## config.mk

```make
export PLATFORM = ihp-sg13g2
export DESIGN_NAME = wb_regfile
export DESIGN_NICKNAME = d
export VERILOG_FILES = /design/src/rtl/wb_regfile.sv
export SDC_FILE = /design/constraint.sdc
export NUM_CORES = 2
export LEC_CHECK = 0
export ABC_AREA = 1
export BUFFER_PORTS_ARGS = -buffer_cell sg13g2_buf_2
export CORE_MARGIN = 20
export CORE_UTILIZATION = 37
export DETAILED_ROUTE_END_ITERATION = 7
export HOLD_SLACK_MARGIN = 0.12
export PLACE_DENSITY = 0.54
export REMOVE_ABC_BUFFERS = 1
export SLEW_MARGIN = 25
export SYNTH_ARGS = -nofsm -noshare
export SYNTH_HDL_FRONTEND = slang
export SYNTH_SLANG_ARGS = --single-unit
```

## constraint.sdc

```tcl
create_clock -name clk_i -period 2 [get_ports clk_i]
set_input_delay 0.4 -clock clk_i [delete_from_list [all_inputs] [get_ports clk_i]]
set_output_delay 0.4 -clock clk_i [all_outputs]
set_load 0.02 [all_outputs]
```

## src/rtl/wb_regfile.sv

```systemverilog
// wb_regfile -- writeback stage and architectural register file.
//
// Takes the MEM/WB register outputs, selects the writeback value, and
// commits it into a 2**ADDR_W entry register file. Two combinational read
// ports serve the ID stage. A write in the current cycle is bypassed to
// those ports, so the ID stage sees the new value in the cycle it commits.
// Register 0 always reads as zero. A retire counter and the PC of the last
// committed writeback are kept for debug.
//
// Ports:
//   clk_i         clock, rising edge
//   rst_i         asynchronous reset, active low
//   wb_en_i       writeback valid from MEM/WB
//   mem_to_reg_i  1 = write read_data_i, 0 = write alu_res_i
//   pc_i          PC of the instruction in WB
//   alu_res_i     ALU result from MEM/WB
//   read_data_i   load data from MEM/WB
//   rd_addr_i     destination register index
//   rs_addr_i     read port A index
//   rt_addr_i     read port B index
//   rs_data_o     read port A data (combinational, with bypass)
//   rt_data_o     read port B data (combinational, with bypass)
//   wb_data_o     selected writeback value (combinational, to forwarding)
//   retire_cnt_o  number of cycles with wb_en_i=1, wraps
//   last_pc_o     pc_i of the most recent cycle with wb_en_i=1
module wb_regfile #(
  parameter int DATA_W = 32,
  parameter int ADDR_W = 5,
  parameter int CNT_W  = 32
) (
  input  logic              clk_i,
  input  logic              rst_i,
  input  logic              wb_en_i,
  input  logic              mem_to_reg_i,
  input  logic [31:0]       pc_i,
  input  logic [DATA_W-1:0] alu_res_i,
  input  logic [DATA_W-1:0] read_data_i,
  input  logic [ADDR_W-1:0] rd_addr_i,
  input  logic [ADDR_W-1:0] rs_addr_i,
  input  logic [ADDR_W-1:0] rt_addr_i,
  output logic [DATA_W-1:0] rs_data_o,
  output logic [DATA_W-1:0] rt_data_o,
  output logic [DATA_W-1:0] wb_data_o,
  output logic [CNT_W-1:0]  retire_cnt_o,
  output logic [31:0]       last_pc_o
);

  localparam int NREG = 1 << ADDR_W;

  logic [DATA_W-1:0] regs [NREG];
  logic              reg_we;

  function automatic logic [DATA_W-1:0] wb_select(
    input logic              mem_to_reg,
    input logic [DATA_W-1:0] load_data,
    input logic [DATA_W-1:0] alu_res
  );
    return mem_to_reg ? load_data : alu_res;
  endfunction

  assign wb_data_o = wb_select(mem_to_reg_i, read_data_i, alu_res_i);

  // Index 0 is never written; its storage stays at its reset value.
  assign reg_we = wb_en_i && (rd_addr_i != '0);

  always_ff @(posedge clk_i or negedge rst_i) begin
    if (!rst_i) begin
      for (int i = 0; i < NREG; i++) begin
        regs[i] <= '0;
      end
    end else if (reg_we) begin
      regs[rd_addr_i] <= wb_data_o;
    end
  end

  // Retire bookkeeping counts every valid writeback, including those to
  // register 0, since the instruction still retired.
  always_ff @(posedge clk_i or negedge rst_i) begin
    if (!rst_i) begin
      retire_cnt_o <= '0;
      last_pc_o    <= '0;
    end else if (wb_en_i) begin
      retire_cnt_o <= retire_cnt_o + CNT_W'(1);
      last_pc_o    <= pc_i;
    end
  end

  // Read ports: zero for index 0 first, then the write-before-read bypass,
  // then the stored value.
  always_comb begin
    rs_data_o = regs[rs_addr_i];
    if (rs_addr_i == '0) begin
      rs_data_o = '0;
    end else if (reg_we && (rd_addr_i == rs_addr_i)) begin
      rs_data_o = wb_data_o;
    end
  end

  always_comb begin
    rt_data_o = regs[rt_addr_i];
    if (rt_addr_i == '0) begin
      rt_data_o = '0;
    end else if (reg_we && (rd_addr_i == rt_addr_i)) begin
      rt_data_o = wb_data_o;
    end
  end

endmodule

```

# --- Word-level counts from Yosys, hierarchy flattened ---
# Index checks and enable logic that the tools add are counted.
totals:
  ff_bits: 1088
  inputBits: 115
  output_inout_bits: 160
  wordCells: 65
classes:
  n_addsub: 1
  order_cmp: 4
  n_eq_ne: 2
  n_mux: 14
  n_bitwise: 3
  reduce_logical: 7
ops:
  columns: ["operator", "n"]
  rows:
  - ["bitwise mux 1024 bit", 1]
  - ["binary-select mux 32 bit (select 5 bit)", 2]
  - ["2-to-1 mux 32 bit", 10]
  - ["demux 32 bit (select 5 bit)", 1]
  - ["adder 32 x 1 -> 32 bit (second input constant)", 1]
  - ["greater-or-equal comparator 6 bit (second input constant)", 3]
  - ["NOT 5 -> 6 bit", 3]
  - ["equality test 5 bit", 2]
  - ["logical NOT 5 bit", 2]
  - ["less-than comparator 6 x 1 -> 1 bit (second input constant)", 1]
  - ["nonzero test 5 bit", 1]
  - ["logical AND 1 bit", 4]

# --- Logic depth before layout (Yosys ltp) ---
logic_depth:
  ltp_word: 6
  ltp_mapped: 16
  depth_no_buf: 11

# --- Worst setup path before layout ---
# No wires, ideal clock.
synth_path:
  path_type: "input -> output"
  from: "input port rt_addr_i[2]"
  to: "output port rt_data_o[28]"
  arrival_time_ps: 1575
  required_ps: 1600
  setup_slack_ps: 25
  stages: 10
  n_path_buf: 5
  cell_sequence: "buf_2 -> inv_1 -> buf_2 -> buf_2 -> buf_2 -> buf_1 -> a21oi_1 -> nor4_1 -> o21ai_1 -> o21ai_1"
synth_via:
  elab_chain_len: 6
  elab_cells_between_ends: 9
  classes_between: "eq/ne (1); mux (5); bitwise (1); reduce/logical (2)"
synth_rtl:
  columns: ["element", "line", "source"]
  rows:
  - ["start, declared", "40", "input logic [ADDR_W-1:0] rt_addr_i,"]
  - ["NOT 5 -> 6 bit (implied by the code)", "100", "rt_data_o = regs[rt_addr_i];"]
  - ["binary-select mux 32 bit (select 5 bit)", "100", null]
  - ["2-to-1 mux 32 bit (implied by the code) (2 in series)", "100", null]
  - ["2-to-1 mux 32 bit", "103", "end else if (reg_we && (rd_addr_i == rt_addr_i)) begin"]
  - ["2-to-1 mux 32 bit *", "101", "if (rt_addr_i == '0) begin"]
  - ["end, declared", "42", "output logic [DATA_W-1:0] rt_data_o,"]
# Every way passes the cells marked *; elsewhere a longest branch is shown, timed or not. The select of a mux whose other input is x is not followed.

# --- Final worst setup path ---
layout_path:
  from: "input port rt_addr_i[0]"
  to: "output port rt_data_o[16]"
# Same word-level chain as after synthesis.

==> metrics <==
Synth Register Bits 1056; Setup Skew 0.0104 ns; mapped cell area 106000 µm²; Port Buf Inserts 274; initial antenna violation count 6; routed length on Metal3 173 mm; Critical Path RT 1.60 ns; Power Dens Cells 478 nW/µm²; Clk pin slew, worst setup/hold paths 0.02 ns; top-area cell type share of the netlist area 48.8%; final setup fails 62; top_reg_cell synth dfrbpq_1; GRT Util Overall 13.8%; Max-Cap Viols 0; reg-to-reg startpoint retire_cnt_o[11]; Fin. Hold Viols 0; Synth area leader dfrbpq_1; clock net sink count 1056; Worst slew margin 77.2%; Fillers 16.4k; Clock Latency Late Sink 0.44 ns; via count 63.1k; Max rail drop VDD 23100 µV; first-pass GRT wire length 510 mm; drt pass-1 iters 5; CTS HTree Levels 5; clk buf depth 4; IO Pins 275; outcome finished with violations; worst hold start wb_en_i; Power Total 66.3 mW; fmax 0.450 GHz; Hold Crit Class in -> reg; crit path kind in -> out; clock root buffer buf_16; Initial Utilization 37.5%; Die Width 576 µm; vias in the first global route 59.9k; Routability Congestion 0.531; Worst Slack Setup Final -0.221 ns; FP Rows 140; Fin Hold WS 0.270 ns; register area share after synthesis 48.8%; post-route ant nets 0; leakage power 10100 nW; Placeable Area 283000 µm²; Tap Count 0; nets@finish 9183; most common library cells after synthesis 1642 x o21ai_1, 1424 x nand2_1, 1056 x dfrbpq_1; area grow syn2layout 30.8%; number of remaining DRC errors 0; CP endpoint kind output port; routed wl Metal4 27.1 mm; Metal2 wire length 164 mm; DR WL/cell 40.4 µm; largest net degree at the start of global routing 17; most common cell in the synthesized netlist o21ai_1; Post-Syn Area per Cell 14.1 µm²; WP data arrival 1.82 ns; DP Worst Slack -0.592 ns; Vias/cell 6.95; crit path launch type input port; leading post-synthesis cells by cell area dfrbpq_1 49%, o21ai_1 14%, nand2_1 9.7%, a21oi_1 6.7%, buf_1 4.8%; DRT iter0 DRCs 5107; Worst-Margin Slew 0.573 ns; crit-path max FO 8; Critical path origin rt_addr_i[0]; Netlist cell types 29; Gate Count Post-Synth 7514; RSZ-0062 raised after global routing yes; failing checks fanout limit, setup timing; max-slew violations 0; post-layout min period 2.22 ns; r2r setup slk 0.37 ns; Core Util, Final 49.0%; die area 331000 µm²; HPWL Detailed 284 mm; routed wire length 366 mm; share of layout cells above drive strength 1 17.4%; number of diodes 0; Num CTS Buffers 181; grt ovf 0; period utilization 111%; max-fanout violation count 1; Die Y 576 µm; Yosys warning count 1; CTS tree done
stage by stage:
| step | instance area, µm² | cells | setup TNS (ns) |
|---|---|---|---|
| 2_1_floorplan | 101000 | 6767 | -315.60 |
| 3_3_place_gp | 124000 | 8763 | -24.27 |
| 3_5_place_dp | 124000 | 8771 | -25.71 |
| 4_1_cts | 137000 | 9049 | -8.88 |
| 5_1_grt | 139000 | 9070 | -13.66 |
| 6_report | 139000 | 9070 | -4.68 |
what timing repair did:
action	CTS	global route
hold buffers	32	0
setup buffers	71	29
setup endpoints to repair	69	69
gates resized for setup	440	175
pin swaps	190	177
endpoints found under the hold margin	32	0
routing by layer:
metal | share of wire, % | GRT usage [%] | up-vias
Metal4 | 7.4 | 1.13 | 99
Metal5 | 0.40 | 0.0917 | -
Metal3 | 47 | 23.9 | 3146
Metal1 | - | - | 29500
Metal2 | 45 | 30.6 | 30400
final timing paths:
path	to	cells past startpoint
hold reg to reg	retire_cnt_o[31]	1
min in group asynchronous	regs[477]	2
hold / removal	retire_cnt_o[0]	3
max in group asynchronous	retire_cnt_o[9]	6
setup reg to reg	retire_cnt_o[30]	10
setup / recovery	rt_data_o[16]	13
registers in the layout, indices dropped and copies added, names as in the netlist:
signal / flops
regs: 992
last_pc_o: 32
retire_cnt_o: 32
kinds of logic (layout without fill, tap and decap cells):
group	after synthesis	in the layout	share of synthesized area, %
flops	1056	1056	48.8
mux	54	54	0.924
xor+xnor	31	31	0.424
compound gates	2869	2869	25.6
buf+inv	1368	2924	8.43
simple gates	2136	2136	15.8
critical path, cell delays in order:
cell	delay [ns]
buf_8	0.08
buf_1	0.08
nand2_2	0.06
inv_2	0.05
buf_4	0.09
a22oi_1	0.13
a21oi_2	0.10
nor3_2	0.09
nand3b_1	0.09
nand3_1	0.12
o21ai_1	0.28
buf_2	0.16
buf_8	0.08
where the power goes:
part	internal [mW]	switching (mW)	total, mW
combinational	4.23	5.73	9.95
sequential	33.9	1.87	35.8
clock	13.5	7.06	20.5
cell usage in the layout (no fill, tap or decap), drive strengths merged:
master / n
mux2: 54
a221oi: 46
dlygate4sd3: 32
nor2: 125
o21ai: 1642
nor2b: 21
nand3b: 18
a22oi: 285
nand3: 325
nand2b: 90
nand2: 1425
nor4: 11
and2: 18
a21oi: 784
xnor2: 16
nor3: 48
xor2: 15
a21o: 112
buf: 2271
dfrbpq: 1056
inv: 621
nand4: 55
layout make-up:
cell class	count	area [µm²]	share of cell area, %
flip-flops and latches	1056	51700	37.3
multi-input cells	5090	46100	33.2
repair buffers	2118	29000	20.9
clock buffers	185	8390	6.05
inverters	621	3520	2.54
No activity file was read; power rests on OpenSTA's default activity.
